<file path="config.mk">
export PLATFORM = asap7
export DESIGN_NAME = alu_cmd_scheduler_flat
export DESIGN_NICKNAME = d
export VERILOG_FILES = /design/src/rtl/alu_cmd_scheduler_if.sv /design/src/rtl/alu_cmd_scheduler.sv /design/src/flat_wrapper.sv
export SDC_FILE = /design/constraint.sdc
export NUM_CORES = 1
export LEC_CHECK = 0
export BUFFER_PORTS_ARGS = -buffer_cell BUFx4_ASAP7_75t_R
export CORE_ASPECT_RATIO = 0.8
export CORE_MARGIN = 2
export CORE_UTILIZATION = 40
export CORNER = WC
export DETAILED_ROUTE_END_ITERATION = 7
export PLACE_DENSITY_LB_ADDON = 0.05
export REMOVE_ABC_BUFFERS = 1
export SYNTH_ARGS = -nofsm -noshare
export SYNTH_HDL_FRONTEND = slang
export SYNTH_SLANG_ARGS = --single-unit
</file>
<file path="constraint.sdc">
# times in ps, capacitances in fF
create_clock -name clk -period 358 [get_ports clk]
set_input_delay 71.6 -clock clk [delete_from_list [all_inputs] [get_ports clk]]
set_output_delay 71.6 -clock clk [all_outputs]
set_load 1 [all_outputs]
</file>
<file path="src/rtl/alu_cmd_scheduler_if.sv">
// Bus between the requesting engines, the scheduler and the shared cascaded_alu.
// slave  : the scheduler's view (requests/ALU status in, grants/responses/ALU controls out).
// master : the environment's view (requesters plus ALU).
interface alu_cmd_scheduler_if #(
  parameter int DATA_WIDTH   = 16,
  parameter int RESULT_WIDTH = 32
);
  // requester side
  logic                    req0;
  logic                    req1;
  logic [DATA_WIDTH-1:0]   a0;
  logic [DATA_WIDTH-1:0]   b0;
  logic [DATA_WIDTH-1:0]   a1;
  logic [DATA_WIDTH-1:0]   b1;
  logic [2:0]              op0;
  logic [2:0]              op1;
  logic                    gnt0;
  logic                    gnt1;

  // response side
  logic                    rsp_valid;
  logic                    rsp_id;
  logic [RESULT_WIDTH-1:0] rsp_result;
  logic                    rsp_err;
  logic                    busy;

  // cascaded_alu side
  logic [DATA_WIDTH-1:0]   alu_a;
  logic [DATA_WIDTH-1:0]   alu_b;
  logic [2:0]              alu_op;
  logic                    alu_start;
  logic                    alu_end;
  logic [RESULT_WIDTH-1:0] alu_result;

  modport slave (
    input  req0, req1, a0, b0, a1, b1, op0, op1,
    input  alu_end, alu_result,
    output gnt0, gnt1,
    output rsp_valid, rsp_id, rsp_result, rsp_err, busy,
    output alu_a, alu_b, alu_op, alu_start
  );

  modport master (
    output req0, req1, a0, b0, a1, b1, op0, op1,
    output alu_end, alu_result,
    input  gnt0, gnt1,
    input  rsp_valid, rsp_id, rsp_result, rsp_err, busy,
    input  alu_a, alu_b, alu_op, alu_start
  );
endinterface

</file>
<file path="src/rtl/alu_cmd_scheduler.sv">
// Two-requester round-robin command scheduler in front of a single cascaded_alu.
// Runs one operation at a time: capture, one-cycle start pulse, hold operands
// until end_op, then return the result tagged with the requester id.
// Optional WAIT watchdog enabled by defining ALU_SCHED_TIMEOUT_EN; without it
// rsp_err is constant 0 and WAIT holds until alu_end.
//
// state  | meaning
// IDLE   | no command in flight; a request at the edge is captured and granted
// ISSUE  | alu_start high for this single cycle
// WAIT   | operands held, waiting for alu_end (or watchdog expiry)
module alu_cmd_scheduler #(
  parameter int DATA_WIDTH     = 16,
  parameter int RESULT_WIDTH   = 32,
  parameter int TIMEOUT_CYCLES = 15
) (
  input logic             clk,
  input logic             rst,
  alu_cmd_scheduler_if.slave bus
);

  typedef enum logic [1:0] {
    S_IDLE  = 2'd0,
    S_ISSUE = 2'd1,
    S_WAIT  = 2'd2
  } state_t;

  state_t                  state_q, state_d;
  logic                    last_q, last_d;
  logic                    owner_q, owner_d;
  logic                    win;

  logic                    gnt0_q, gnt0_d;
  logic                    gnt1_q, gnt1_d;
  logic                    rsp_valid_q, rsp_valid_d;
  logic                    rsp_id_q, rsp_id_d;
  logic [RESULT_WIDTH-1:0] rsp_result_q, rsp_result_d;
  logic                    rsp_err_q, rsp_err_d;
  logic                    busy_q, busy_d;
  logic [DATA_WIDTH-1:0]   alu_a_q, alu_a_d;
  logic [DATA_WIDTH-1:0]   alu_b_q, alu_b_d;
  logic [2:0]              alu_op_q, alu_op_d;
  logic                    alu_start_q, alu_start_d;

`ifdef ALU_SCHED_TIMEOUT_EN
  localparam int              CNT_W    = $clog2(TIMEOUT_CYCLES + 1);
  localparam logic [CNT_W-1:0] CNT_LAST = CNT_W'(TIMEOUT_CYCLES - 1);
  logic [CNT_W-1:0]           wait_cnt_q, wait_cnt_d;
`endif

  // Next-state, arbitration and registered-output computation.
  always_comb begin
    state_d      = state_q;
    last_d       = last_q;
    owner_d      = owner_q;
    win          = 1'b0;
    gnt0_d       = 1'b0;
    gnt1_d       = 1'b0;
    rsp_valid_d  = 1'b0;
    rsp_id_d     = rsp_id_q;
    rsp_result_d = rsp_result_q;
    rsp_err_d    = 1'b0;
    alu_a_d      = alu_a_q;
    alu_b_d      = alu_b_q;
    alu_op_d     = alu_op_q;
    alu_start_d  = 1'b0;
`ifdef ALU_SCHED_TIMEOUT_EN
    wait_cnt_d   = wait_cnt_q;
`endif

    case (state_q)
      S_IDLE: begin
        if (bus.req0 || bus.req1) begin
          // On a tie the requester that was not granted last wins.
          win         = (bus.req0 && bus.req1) ? ~last_q : bus.req1;
          last_d      = win;
          owner_d     = win;
          gnt0_d      = ~win;
          gnt1_d      = win;
          alu_a_d     = win ? bus.a1  : bus.a0;
          alu_b_d     = win ? bus.b1  : bus.b0;
          alu_op_d    = win ? bus.op1 : bus.op0;
          alu_start_d = 1'b1;
          state_d     = S_ISSUE;
        end
      end

      S_ISSUE: begin
        state_d = S_WAIT;
`ifdef ALU_SCHED_TIMEOUT_EN
        wait_cnt_d = '0;
`endif
      end

      S_WAIT: begin
        // A real completion wins over a watchdog expiry in the same cycle.
        if (bus.alu_end) begin
          rsp_valid_d  = 1'b1;
          rsp_id_d     = owner_q;
          rsp_result_d = bus.alu_result;
          rsp_err_d    = 1'b0;
          state_d      = S_IDLE;
        end
`ifdef ALU_SCHED_TIMEOUT_EN
        else if (wait_cnt_q == CNT_LAST) begin
          rsp_valid_d  = 1'b1;
          rsp_id_d     = owner_q;
          rsp_result_d = '0;
          rsp_err_d    = 1'b1;
          state_d      = S_IDLE;
        end else begin
          wait_cnt_d = wait_cnt_q + CNT_W'(1);
        end
`endif
      end

      default: state_d = S_IDLE;
    endcase

    busy_d = (state_d != S_IDLE);
  end

  // State and output registers with synchronous active-low reset.
  always_ff @(posedge clk) begin
    if (!rst) begin
      state_q      <= S_IDLE;
      last_q       <= 1'b1;
      owner_q      <= 1'b0;
      gnt0_q       <= 1'b0;
      gnt1_q       <= 1'b0;
      rsp_valid_q  <= 1'b0;
      rsp_id_q     <= 1'b0;
      rsp_result_q <= '0;
      rsp_err_q    <= 1'b0;
      busy_q       <= 1'b0;
      alu_a_q      <= '0;
      alu_b_q      <= '0;
      alu_op_q     <= 3'd0;
      alu_start_q  <= 1'b0;
`ifdef ALU_SCHED_TIMEOUT_EN
      wait_cnt_q   <= '0;
`endif
    end else begin
      state_q      <= state_d;
      last_q       <= last_d;
      owner_q      <= owner_d;
      gnt0_q       <= gnt0_d;
      gnt1_q       <= gnt1_d;
      rsp_valid_q  <= rsp_valid_d;
      rsp_id_q     <= rsp_id_d;
      rsp_result_q <= rsp_result_d;
      rsp_err_q    <= rsp_err_d;
      busy_q       <= busy_d;
      alu_a_q      <= alu_a_d;
      alu_b_q      <= alu_b_d;
      alu_op_q     <= alu_op_d;
      alu_start_q  <= alu_start_d;
`ifdef ALU_SCHED_TIMEOUT_EN
      wait_cnt_q   <= wait_cnt_d;
`endif
    end
  end

  assign bus.gnt0       = gnt0_q;
  assign bus.gnt1       = gnt1_q;
  assign bus.rsp_valid  = rsp_valid_q;
  assign bus.rsp_id     = rsp_id_q;
  assign bus.rsp_result = rsp_result_q;
  assign bus.rsp_err    = rsp_err_q;
  assign bus.busy       = busy_q;
  assign bus.alu_a      = alu_a_q;
  assign bus.alu_b      = alu_b_q;
  assign bus.alu_op     = alu_op_q;
  assign bus.alu_start  = alu_start_q;

endmodule

</file>
<file path="src/flat_wrapper.sv">
// flat-port wrapper written by rule: the top's interface ports become plain ports
module alu_cmd_scheduler_flat 
#(
  parameter int DATA_WIDTH     = 16,
  parameter int RESULT_WIDTH   = 32,
  parameter int TIMEOUT_CYCLES = 15
)
  (clk, rst, bus_req0, bus_req1, bus_a0, bus_b0, bus_a1, bus_b1, bus_op0, bus_op1, bus_alu_end, bus_alu_result, bus_gnt0, bus_gnt1, bus_rsp_valid, bus_rsp_id, bus_rsp_result, bus_rsp_err, bus_busy, bus_alu_a, bus_alu_b, bus_alu_op, bus_alu_start);
  alu_cmd_scheduler_if #(.DATA_WIDTH(DATA_WIDTH), .RESULT_WIDTH(RESULT_WIDTH)) bus_i ();
  input logic clk;
  input logic rst;
  input wire logic [$bits(bus_i.req0)-1:0] bus_req0;
  input wire logic [$bits(bus_i.req1)-1:0] bus_req1;
  input wire logic [$bits(bus_i.a0)-1:0] bus_a0;
  input wire logic [$bits(bus_i.b0)-1:0] bus_b0;
  input wire logic [$bits(bus_i.a1)-1:0] bus_a1;
  input wire logic [$bits(bus_i.b1)-1:0] bus_b1;
  input wire logic [$bits(bus_i.op0)-1:0] bus_op0;
  input wire logic [$bits(bus_i.op1)-1:0] bus_op1;
  input wire logic [$bits(bus_i.alu_end)-1:0] bus_alu_end;
  input wire logic [$bits(bus_i.alu_result)-1:0] bus_alu_result;
  output wire logic [$bits(bus_i.gnt0)-1:0] bus_gnt0;
  output wire logic [$bits(bus_i.gnt1)-1:0] bus_gnt1;
  output wire logic [$bits(bus_i.rsp_valid)-1:0] bus_rsp_valid;
  output wire logic [$bits(bus_i.rsp_id)-1:0] bus_rsp_id;
  output wire logic [$bits(bus_i.rsp_result)-1:0] bus_rsp_result;
  output wire logic [$bits(bus_i.rsp_err)-1:0] bus_rsp_err;
  output wire logic [$bits(bus_i.busy)-1:0] bus_busy;
  output wire logic [$bits(bus_i.alu_a)-1:0] bus_alu_a;
  output wire logic [$bits(bus_i.alu_b)-1:0] bus_alu_b;
  output wire logic [$bits(bus_i.alu_op)-1:0] bus_alu_op;
  output wire logic [$bits(bus_i.alu_start)-1:0] bus_alu_start;
  assign bus_i.req0 = bus_req0;
  assign bus_i.req1 = bus_req1;
  assign bus_i.a0 = bus_a0;
  assign bus_i.b0 = bus_b0;
  assign bus_i.a1 = bus_a1;
  assign bus_i.b1 = bus_b1;
  assign bus_i.op0 = bus_op0;
  assign bus_i.op1 = bus_op1;
  assign bus_i.alu_end = bus_alu_end;
  assign bus_i.alu_result = bus_alu_result;
  assign bus_gnt0 = bus_i.gnt0;
  assign bus_gnt1 = bus_i.gnt1;
  assign bus_rsp_valid = bus_i.rsp_valid;
  assign bus_rsp_id = bus_i.rsp_id;
  assign bus_rsp_result = bus_i.rsp_result;
  assign bus_rsp_err = bus_i.rsp_err;
  assign bus_busy = bus_i.busy;
  assign bus_alu_a = bus_i.alu_a;
  assign bus_alu_b = bus_i.alu_b;
  assign bus_alu_op = bus_i.alu_op;
  assign bus_alu_start = bus_i.alu_start;
  alu_cmd_scheduler #(.DATA_WIDTH(DATA_WIDTH), .RESULT_WIDTH(RESULT_WIDTH), .TIMEOUT_CYCLES(TIMEOUT_CYCLES)) u_core (.clk(clk), .rst(rst), .bus(bus_i));
endmodule
</file>
Word-level counts from Yosys, hierarchy flattened

Cells that the tools add are included.

Flip-flop bits (word level): 77
Input bits: 107
Output and inout port bits: 74
Word-level logic and storage cells: 35

Eq/ne operators: 2
Multiplexer cells: 9
Bitwise operators: 2
Reduce and logical (&&, ||, !) cells: 9

Operator list:

| operator             | number |
|---|---|
| $mux W16             | 2 |
| $reduce_and A2 Y1    | 4 |
| $pmux W2 S3          | 1 |
| $mux W2              | 2 |
| $mux W1              | 3 |
| $mux W3              | 1 |
| $reduce_and A3 Y1    | 1 |
| $eq A2 B1 Y1 const B | 1 |
| $eq A2 B2 Y1 const B | 1 |
| $logic_not A2 Y1     | 1 |
| $not A1 Y1           | 2 |
| $reduce_bool A2 Y1   | 1 |
| $logic_and A1 B1 Y1  | 1 |
| $logic_or A1 B1 Y1   | 1 |

Longest topological paths before layout

Gate-level depths: netlist of run 1.

Word-level depth: 4
Depth in mapped cells: 7
Depth with buffers taken out: 4

Worst setup path after synthesis of run 1

Ideal clock, no wire load.

Kind: register -> register
Start point: register u_core.state_q[0]
End point: register u_core.rsp_result_q[14] (netlist: u_core.bus.rsp_result[14])
Setup time: 27.6 ps
Arrival time: 319.0 ps
Required time: 330.4 ps
Path slack: 11.4 ps
Cell stages (with the launch flop): 8
Path buffers: 3
Period minus slack after synthesis: 346.6 ps
Cells stage by stage: DFFHQNx1 -> INVx1 -> OR3x1 -> BUFx6f -> BUFx6f -> NAND2x1 -> OA211x2 -> BUFx2

Longest elaborated chain between the ends: 2

Ends and longest elaborated chain:

| item                        | RTL line                 | source |
|---|---|---|
| from (decl)                 | alu_cmd_scheduler.sv:27  | `state_t state_q, state_d;` |
| from (signal assigned)      | alu_cmd_scheduler.sv:143 | `state_q <= state_d;` |
| $eq A2 B2 Y1                | --                       |  |
| $reduce_and A2 Y1 (no line) | --                       |  |
| to (signal assigned)        | alu_cmd_scheduler.sv:150 | `rsp_result_q <= rsp_result_d;` |
| to (decl)                   | alu_cmd_scheduler.sv:36  | `logic [RESULT_WIDTH-1:0] rsp_result_q, rsp_result_d;` |

Every way passes these cells.
A chain may end at the register's enable or synchronous reset.

Final worst setup path of run 1

Start point: register u_core.state_q[0]
End point: register u_core.rsp_result_q[25] (netlist: u_core.bus.rsp_result[25])

Same word-level chain as after synthesis.

==> results of run 1 <==
[registers in the layout, summed over array words and instances, names as in the netlist, 2 cells and up]
name,cells
u_core.bus.alu_a,16
u_core.bus.alu_op,3
u_core.bus.rsp_result,32
u_core.state_q,2
u_core.bus.alu_b,16
[where the power goes]
group	internal (uW)	total [uW]	switching [uW]	leakage [uW]
registers	226	233	6.58	0.210
clock network	74.3	143	68.4	0.0339
logic	82.7	132	48.9	0.778
total	383	508	124	1.02
[per-stage QoR]
step | utilization (%) | power, uW
after floorplan | - | 306
after global placement | 50.8 | 374
after detailed placement | 50.8 | 375
after CTS | 52.2 | 513
after global routing | 52.2 | 525
final | 52.2 | 508
[area by class of cell]
cell class                 count  area (um^2)  area share [%]
inverter                      79         3.46            4.87
tap                           76         2.22            3.13
timing repair buffer         195         19.9            28.1
tie                            1       0.0437          0.0617
clock inverter                 2        0.146           0.206
sequential                    77         22.5            31.7
multi-input combinational    191         20.9            29.5
clock buffer                  13         1.75            2.47
[placed cells by master, fill, tap and decap left out]
master	instances
BUFx3	2
AO21x2	1
BUFx5	2
BUFx4	188
INVx3	2
OA211x2	68
AO221x1	35
BUFx2	8
AND3x1	3
BUFx10	1
BUFx24	1
AND4x1	1
AND2x2	39
BUFx6f	5
NOR2x1	1
OR2x2	2
OAI21x1	2
OR3x1	1
DFFHQNx1	77
NAND2x1	34
BUFx4f	1
OA21x2	3
INVx1	79
TIELOx1	1
AND2x4	1
[path summary, 6_finish.rpt]
check                                    start                                     end  slack [ps]  depth (start not counted)
setup / recovery  u_core.state_q[0]$_SDFF_PN0_  u_core.bus.rsp_result[25]$_SDFFE_PN0P_          24                          5
hold / removal                     bus_alu_end         u_core.bus.rsp_valid$_SDFF_PN0_          15                          2
setup reg to reg  u_core.state_q[0]$_SDFF_PN0_  u_core.bus.rsp_result[25]$_SDFFE_PN0P_          24                          5
hold reg to reg     u_core.last_q$_SDFFE_PN1P_              u_core.last_q$_SDFFE_PN1P_         111                          2
[logic make-up after synthesis]
| family | count (synthesis) | synth area share (%) |
|---|---|---|
| DFF | 77 | 39.6 |
| buffers and inverters | 180 | 23.5 |
| and+or+nand+nor | 82 | 12.8 |
| AOI/OAI and AO/OA | 109 | 24.1 |
| other | 1 | 0.0771 |
[critical path, stage by stage (launching register included)]
cell and delay [ps]:
DFFHQNx1 94, INVx1 24, OR3x1 65, BUFx5 63
NAND2x1 23, OA211x2 41
[routing by layer]
metal,wire [um],track usage [%],part of all wire (%),vias up
M1,-,-,-,1630
M2,496,13.4,35,2010
M3,574,11.1,40,300
M4,188,4.75,13,132
M5,175,4.73,12,0
M6,0,0,0,0
M7,0,0,0,-
==> impl_metrics.tcl, run 1 <==
set metrics [dict create \
    status "completed" \
    synthCells 449 \
    dp.cells 619 \
    synth_common_cells "79 x INVx1, 77 x DFFHQNx1, 68 x OA211x2" \
    cts_setup_buffers 0 \
    p_leak_uw 1.02 \
    clock_sinks 77 \
    cts-root-buf "BUFx4" \
    worst_ep_arrival_time_ps 408 \
    dieArea_um2 254 \
    fin_setup_tns_ps 0 \
    hold_violations 0 \
    clock_latency_ps 92 \
    path_class "register to register" \
    grt_pass1_vias 3905 \
    fmax_ghz 2.99 \
    synth_ff_type "DFFHQNx1" \
    fillCellCount 718 \
    min_period_ps 334 \
    drc 0 \
    core_area_um2 136 \
    peakVddDrop_mv 2.20 \
    diodes 0 \
    ios 181 \
    grt_max_degree 49 \
    avgRoutedWirePerCell_um 2.26 \
    rows 38 \
    ys_async_sr_fraction_pct 0 \
    cap_violations 0 \
    vias 4072 \
    dpl.hpwl_um 1100 \
    hold_buffers 0 \
    clock_skew_ps 5.54 \
    worst_hold_slack_ps 15.0 \
    synth-seq-cells 77 \
    worst_slew_pin_slew_ps 125 \
    ys_types 19 \
    yosysMostFrequentCell "INVx1" \
    slew_violations 0 \
    period_share_pct 93.4 \
    cts.clk_slew.worst_paths_ps 36 \
    avgSynthCellArea_um2 0.126 \
    start_kind "register" \
    cts_buffers 9 \
    drtAntennaViolNets 0 \
    synth_area_leaders "DFFHQNx1 40%, OA211x2 14%, AO221x1 9.0%" \
    crit_path_max_fanout 18 \
    post_cts_resized 0 \
    ys_seq_area_share_pct 39.6 \
    syn-cell-area_um2 56.7 \
    relSlewSlack_pct 60.9 \
    pre_cts_ws_ps 20.6 \
    setup_viol 0 \
    synth_top_area_share_pct 39.6 \
    yosys_warnings 1 \
    drt-initial-drc-count 131 \
    fin_nets 661 \
    critical_path.endpoint_type "register" \
    cellPowerDensity_nw_per_um2 7160 \
    instances_no_fill 634 \
    rsz0062_at_grt "false" \
    fp.dieH_um 14.7 \
    portBuffers 179 \
    place.gp.congestion 0.538 \
    placed_cell_area_um2 69.0 \
    drive_gt1_share_pct 58.1 \
    yosys.area.top_type "DFFHQNx1" \
    cp_data_required_time_ps 432 \
    cts_buffer_depth 2 \
    grt_pass1_wl_um 2150 \
    stdcell_area_um2 70.9 \
    cts_tree "done" \
    overflow 0 \
    syn2layout_area_growth_pct 25.0 \
    fp.dieW_um 17.3 \
    vias_per_cell 6.42 \
    dr.pass1.iters 4 \
    hold_class "input port to register" \
    start_util_pct 41.8 \
    cts_htree_levels 3 \
    worst_slack_ps 23.5 \
    wl_um 1430 \
    track_usage_pct 6.78 \
]
(Power assumes the default switching activity.)
==> run 2, diff against run 1 <==
--- a/config.mk
+++ b/config.mk
@@ -5,6 +5,7 @@
 export SDC_FILE = /design/constraint.sdc
 export NUM_CORES = 1
 export LEC_CHECK = 0
+export ABC_AREA = 1
 export BUFFER_PORTS_ARGS = -buffer_cell BUFx4_ASAP7_75t_R
 export CORE_ASPECT_RATIO = 0.8
 export CORE_MARGIN = 2
==> constraint.sdc (replaced) <==
# times in ps, capacitances in fF
create_clock -name clk -period 280 [get_ports clk]
set_input_delay 56 -clock clk [delete_from_list [all_inputs] [get_ports clk]]
set_output_delay 56 -clock clk [all_outputs]
set_load 1 [all_outputs]
==> impl_metrics.tcl, run 2 <==
set metrics [dict create \
    period_share_pct 109 \
    crit_slowest_cell "DFFHQNx1" \
    ys_types 17 \
    fillCellCount 823 \
    cp_top_family "simple AND/OR/NAND/NOR gates" \
    grt_pass1_wl_um 2460 \
    rows 39 \
    dpl.hpwl_um 1260 \
    crit_path_max_fanout 12 \
    worst_slack_ps -24.9 \
    cpPeakStageDelay_ps 95 \
    mostFrequentLayoutCell "INVx1" \
    synth_common_cells "180 x INVx1, 90 x AOI21x1, 77 x DFFHQNx1" \
    peakVddDrop_mv 4.85 \
    synth_area_leaders "DFFHQNx1 38%, AOI21x1 18%, INVx1 13%" \
    yosys_warnings 1 \
    yosysMostFrequentCell "INVx1" \
    place.gp.congestion 0.549 \
    synth_top_area_share_pct 37.8 \
    largest_register_ffs 32 \
    ios 181 \
    violations "setup timing" \
    clock_sinks 77 \
    synth_ff_type "DFFHQNx1" \
    fin_setup_tns_ps -1313 \
    fin_nets 925 \
    portBuffers 179 \
    cap_violations 0 \
    start_util_pct 41.6 \
    p_leak_uw 1.41 \
    multiInputGateArea_um2 26.7 \
    ys_seq_area_share_pct 37.8 \
    regArea_um2 22.5 \
    path_class "register to register" \
    p_switching_uw 227 \
    drt-initial-drc-count 61 \
    fp.dieH_um 14.9 \
    core_area_um2 143 \
    drtAntennaViolNets 0 \
    critical_path.endpoint_type "register" \
    synthCells 540 \
    yosys.area.top_type "DFFHQNx1" \
    dr.pass1.iters 3 \
    syn-cell-area_um2 59.4 \
    vias_per_cell 5.63 \
    start_kind "register" \
    final_cell_mix "155 x INVx1, 116 x BUFx4, 90 x AOI21x1" \
    fp.dieW_um 17.6 \
    cts.clk_slew.worst_paths_ps 37 \
    track_usage_pct 7.41 \
    drive_gt1_share_pct 46.9 \
    cts_buffer_depth 2 \
    overflow 0 \
    hold_class "input port to register" \
    syn2layout_area_growth_pct 57.3 \
    slew_violations 0 \
    worst_ep_arrival_time_ps 377 \
    synth-seq-cells 77 \
    setup_viol 130 \
    vias 5074 \
    ys_async_sr_fraction_pct 0 \
    cellPowerDensity_nw_per_um2 8280 \
    clock_latency_ps 93 \
    cts-root-buf "BUFx4" \
    cts_buffers 9 \
    cp_cell_sequence "NAND2x1 -> NOR2x2 -> INVx2 -> BUFx6f -> NAND2x1 -> AOI21x1" \
    cts_htree_levels 3 \
    cts_tree "done" \
    diodes 0 \
    relSlewSlack_pct 59.8 \
    status "finished, violations left" \
    wl_um 1620 \
    cp_data_required_time_ps 352 \
    dieArea_um2 262 \
    sw_frac_of_total_pct 29.3 \
    grt_pass1_vias 4891 \
    avgRoutedWirePerCell_um 1.80 \
    drc 0 \
    rsz0062_at_grt "true" \
    pre_cts_ws_ps -37.2 \
    worst_slew_pin_slew_ps 128 \
    cp.buffers_inverters 2 \
    path_common_cell "NAND2x1" \
    combPwrFrac_pct 35.0 \
    clock_skew_ps 5.48 \
    min_period_ps 305 \
    p_int_uw 545 \
    grt_max_degree 21 \
    p_clk_share_pct 26.3 \
    fmax_ghz 3.28 \
    hold_violations 0 \
    power_frac_seq_pct 38.7 \
    avgSynthCellArea_um2 0.110 \
]
[run 2: what timing repair did]
item / CTS / global route
pin swaps: 6 / 21
resized for setup: 121 / 29
hold buffers: 0 / 4
setup buffers: 50 / 27
endpoints found under the setup margin: 145 / 147
gates cloned: 4 / 3
endpoints found under the hold margin: 0 / 4
[run 2: cell type report]
class | instances | area share, %
timing repair buffer | 300 | 33.6
tap | 78 | 2.44
clock buffer | 14 | 2.14
inverter | 181 | 8.91
multi-input combinational | 248 | 28.6
clock inverter | 2 | 0.219
tie | 1 | 0.0468
sequential | 77 | 24.0
[run 2: worst paths after layout]
check                               startpoint                           endpoint  slack (ps)  cells past startpoint
setup / recovery  u_core.state_q[1]$_SDFF_PN0_   u_core.bus.alu_b[3]$_SDFFE_PN0P_         -25                      6
hold / removal                      bus_op0[1]  u_core.bus.alu_op[1]$_SDFFE_PN0P_           6                      3
setup reg to reg  u_core.state_q[1]$_SDFF_PN0_   u_core.bus.alu_b[3]$_SDFFE_PN0P_         -25                      6
hold reg to reg    u_core.owner_q$_SDFFE_PN0P_     u_core.bus.rsp_id$_SDFFE_PN0P_         102                      2
[run 2: worst register-to-register path, delay by kind of cell, from the launching register on]
family	cells	stage delay, ps
AND/OR/NAND/NOR	3	105
flip-flops	1	95
buffers and inverters	2	66
AO/OA/AOI/OAI	1	19
[run 2: power by group through the flow]
stage | clock, uW | combinational (uW) | sequential, uW
global placement | 0 | 225 | 308
CTS | 207 | 259 | 298
global route | 214 | 285 | 300
floorplan | 0 | 142 | 308
detailed placement | 0 | 228 | 308
finish | 203 | 271 | 299
[run 2: cells by family after synthesis]
logic type             share of synthesized area [%]
buffers and inverters                           17.8
AO/OA/AOI/OAI                                   33.5
other                                         0.0737
flip-flops                                      37.8
AND/OR/NAND/NOR                                 10.8
[run 2: layer usage]
metal / track usage, % / up-vias / wire, um
M2: 14.5 / 2533 / 589
M7: 0 / - / 0
M5: 4.22 / 0 / 157
M4: 5.26 / 120 / 191
M1: - / 2143 / -
M6: 0 / 0 / 0
M3: 12.9 / 278 / 682
[run 2: metrics by stage]
step                instances  utilization (%)  total power [uW]  instance area (um^2)  hold WS, ps
CTS                       867             63.0               764                  89.9         2.45
detailed placement        797             56.7               536                  80.9         99.7
floorplan                 506                -               450                  56.7         56.5
global placement          797             56.7               533                  80.9         97.6
global route              901             65.4               799                  93.4        0.532
finish                    901             65.4               773                  93.4         6.18
==> run 3, diff against run 2 <==
--- a/config.mk
+++ b/config.mk
@@ -8,12 +8,13 @@
 export ABC_AREA = 1
 export BUFFER_PORTS_ARGS = -buffer_cell BUFx4_ASAP7_75t_R
 export CORE_ASPECT_RATIO = 0.8
-export CORE_MARGIN = 2
+export CORE_MARGIN = 2.5
 export CORE_UTILIZATION = 40
 export CORNER = WC
 export DETAILED_ROUTE_END_ITERATION = 7
 export PLACE_DENSITY_LB_ADDON = 0.05
 export REMOVE_ABC_BUFFERS = 1
+export SKIP_CTS_REPAIR_TIMING = 1
 export SYNTH_ARGS = -nofsm -noshare
 export SYNTH_HDL_FRONTEND = slang
 export SYNTH_SLANG_ARGS = --single-unit
==> impl_metrics.tcl, run 3 (same netlist as run 2, synthesis figures left out) <==
set metrics [dict create \
    status "finished, violations left" \
    violations "setup timing" \
    grt_pass1_wl_um 2380 \
    slew_violations 0 \
    fin_util_pct 63.0 \
    instances_no_fill 862 \
    combPwrFrac_pct 34.6 \
    hold_violations 0 \
    ios 181 \
    cp_cell_sequence "NAND2x1 -> NOR2x2 -> BUFx5 -> AND3x1 -> NOR2x1" \
    cts_tree "done" \
    portBuffers 179 \
    vias_per_cell 5.60 \
    diodes 0 \
    cts_buffer_depth 2 \
    mostFrequentLayoutCell "INVx1" \
    wl_um 1650 \
    dpl.hpwl_um 1330 \
    worst_slack_ps -29.0 \
    p_switching_uw 228 \
    placed_cell_area_um2 80.4 \
    cellPowerDensity_nw_per_um2 8240 \
    critical_path.endpoint_type "register" \
    clock_skew_ps 6.13 \
    p_leak_uw 1.34 \
    period_share_pct 110 \
    drive_gt1_share_pct 44.6 \
    path_class "register to register" \
    power_frac_seq_pct 40.4 \
    grt_max_degree 39 \
    place.gp.congestion 0.536 \
    cts-root-buf "BUFx4" \
    regArea_um2 22.5 \
    min_period_ps 309 \
    multiInputGateArea_um2 26.5 \
    cp_top_family "simple AND/OR/NAND/NOR gates" \
    vias 4829 \
    worst_slew_pin_slew_ps 96.9 \
    cap_violations 0 \
    start_util_pct 41.6 \
    p_int_uw 512 \
    fp.dieW_um 18.6 \
    grt_pass1_vias 4563 \
    avgRoutedWirePerCell_um 1.92 \
    core_area_um2 143 \
    sw_frac_of_total_pct 30.8 \
    stdcell_area_um2 89.9 \
    drt-initial-drc-count 67 \
    p_clk_share_pct 25.0 \
    largest_register_ffs 32 \
    syn2layout_area_growth_pct 51.5 \
    track_usage_pct 6.50 \
    clock_latency_ps 94 \
    fp.dieH_um 15.9 \
    setup_viol 138 \
    clock_sinks 77 \
    dp.cells 790 \
    cp_data_required_time_ps 355 \
    cts_buffers 9 \
    drc 0 \
    fmax_ghz 3.24 \
    rows 39 \
    dieArea_um2 296 \
    hold_class "input port to register" \
    cpPeakStageDelay_ps 98 \
    rsz0062_at_grt "true" \
    overflow 0 \
    cp.buffers_inverters 1 \
    drtAntennaViolNets 0 \
    relSlewSlack_pct 69.7 \
    start_kind "register" \
    dr.pass1.iters 4 \
    fin_nets 886 \
    final_cell_mix "151 x INVx1, 115 x BUFx4, 90 x AOI21x1" \
    worst_hold_slack_ps 5.33 \
    peakVddDrop_mv 3.21 \
    cts.clk_slew.worst_paths_ps 41 \
    crit_path_max_fanout 11 \
    cts_htree_levels 3 \
    fin_setup_tns_ps -1808 \
    worst_ep_arrival_time_ps 384 \
    fillCellCount 811 \
    crit_slowest_cell "DFFHQNx1" \
]
-- run 3: cell types whose count changed in the layout (fill, tap and decap cells not counted), sizes merged --
cell,before,now
BUF,314,273
AND3,4,3
INV,183,186
-- run 3: layer usage --
layer / wire length [um] / track usage (%) / share of wire, %
M7: 0 / 0 / 0
M3: 683 / 11.2 / 41
M2: 561 / 11.6 / 34
M5: 172 / 4.22 / 10
M6: 0 / 0 / 0
M4: 234 / 5.52 / 14
-- run 3: per-stage QoR --
step                      setup slack, ps  total power [uW]
after detailed placement            -36.2               535
after floorplan                      -312               450
after CTS                           -43.0               715
after global placement              -29.3               533
final                               -29.0               741
after global routing                -39.7               769
-- run 3: cell type report --
| class | count | area share (%) |
|---|---|---|
| inverter | 181 | 9.32 |
| clock buffer | 11 | 1.64 |
| tie | 1 | 0.0486 |
| timing repair buffer | 262 | 31.5 |
| clock inverter | 5 | 0.535 |
| sequential | 77 | 25.0 |
| tap | 78 | 2.53 |
| multi-input combinational | 247 | 29.4 |
-- run 3: worst register-to-register path, delay by kind of cell, from the launching register on --
family	cells	stage delay (ps)
and+or+nand+nor	4	134
buffers and inverters	1	58
DFF	1	98
-- run 3: power groups by stage --
| stage | registers, uW | clock network [uW] | logic, uW |
|---|---|---|---|
| finish | 299 | 185 | 256 |
| floorplan | 308 | 0 | 142 |
| global route | 300 | 197 | 272 |
| CTS | 297 | 190 | 227 |
| detailed placement | 308 | 0 | 227 |
| global placement | 308 | 0 | 225 |
-- run 3: final timing paths --
path,from,to,slack (ps),depth (start not counted)
worst max-delay path,u_core.state_q[1]$_SDFF_PN0_,u_core.last_q$_SDFFE_PN1P_,-29,5
worst min-delay path,bus_a0[3],u_core.bus.alu_a[3]$_SDFFE_PN0P_,5,3
worst max register to register,u_core.state_q[1]$_SDFF_PN0_,u_core.last_q$_SDFFE_PN1P_,-29,5
worst min register to register,u_core.owner_q$_SDFFE_PN0P_,u_core.bus.rsp_id$_SDFFE_PN0P_,95,2
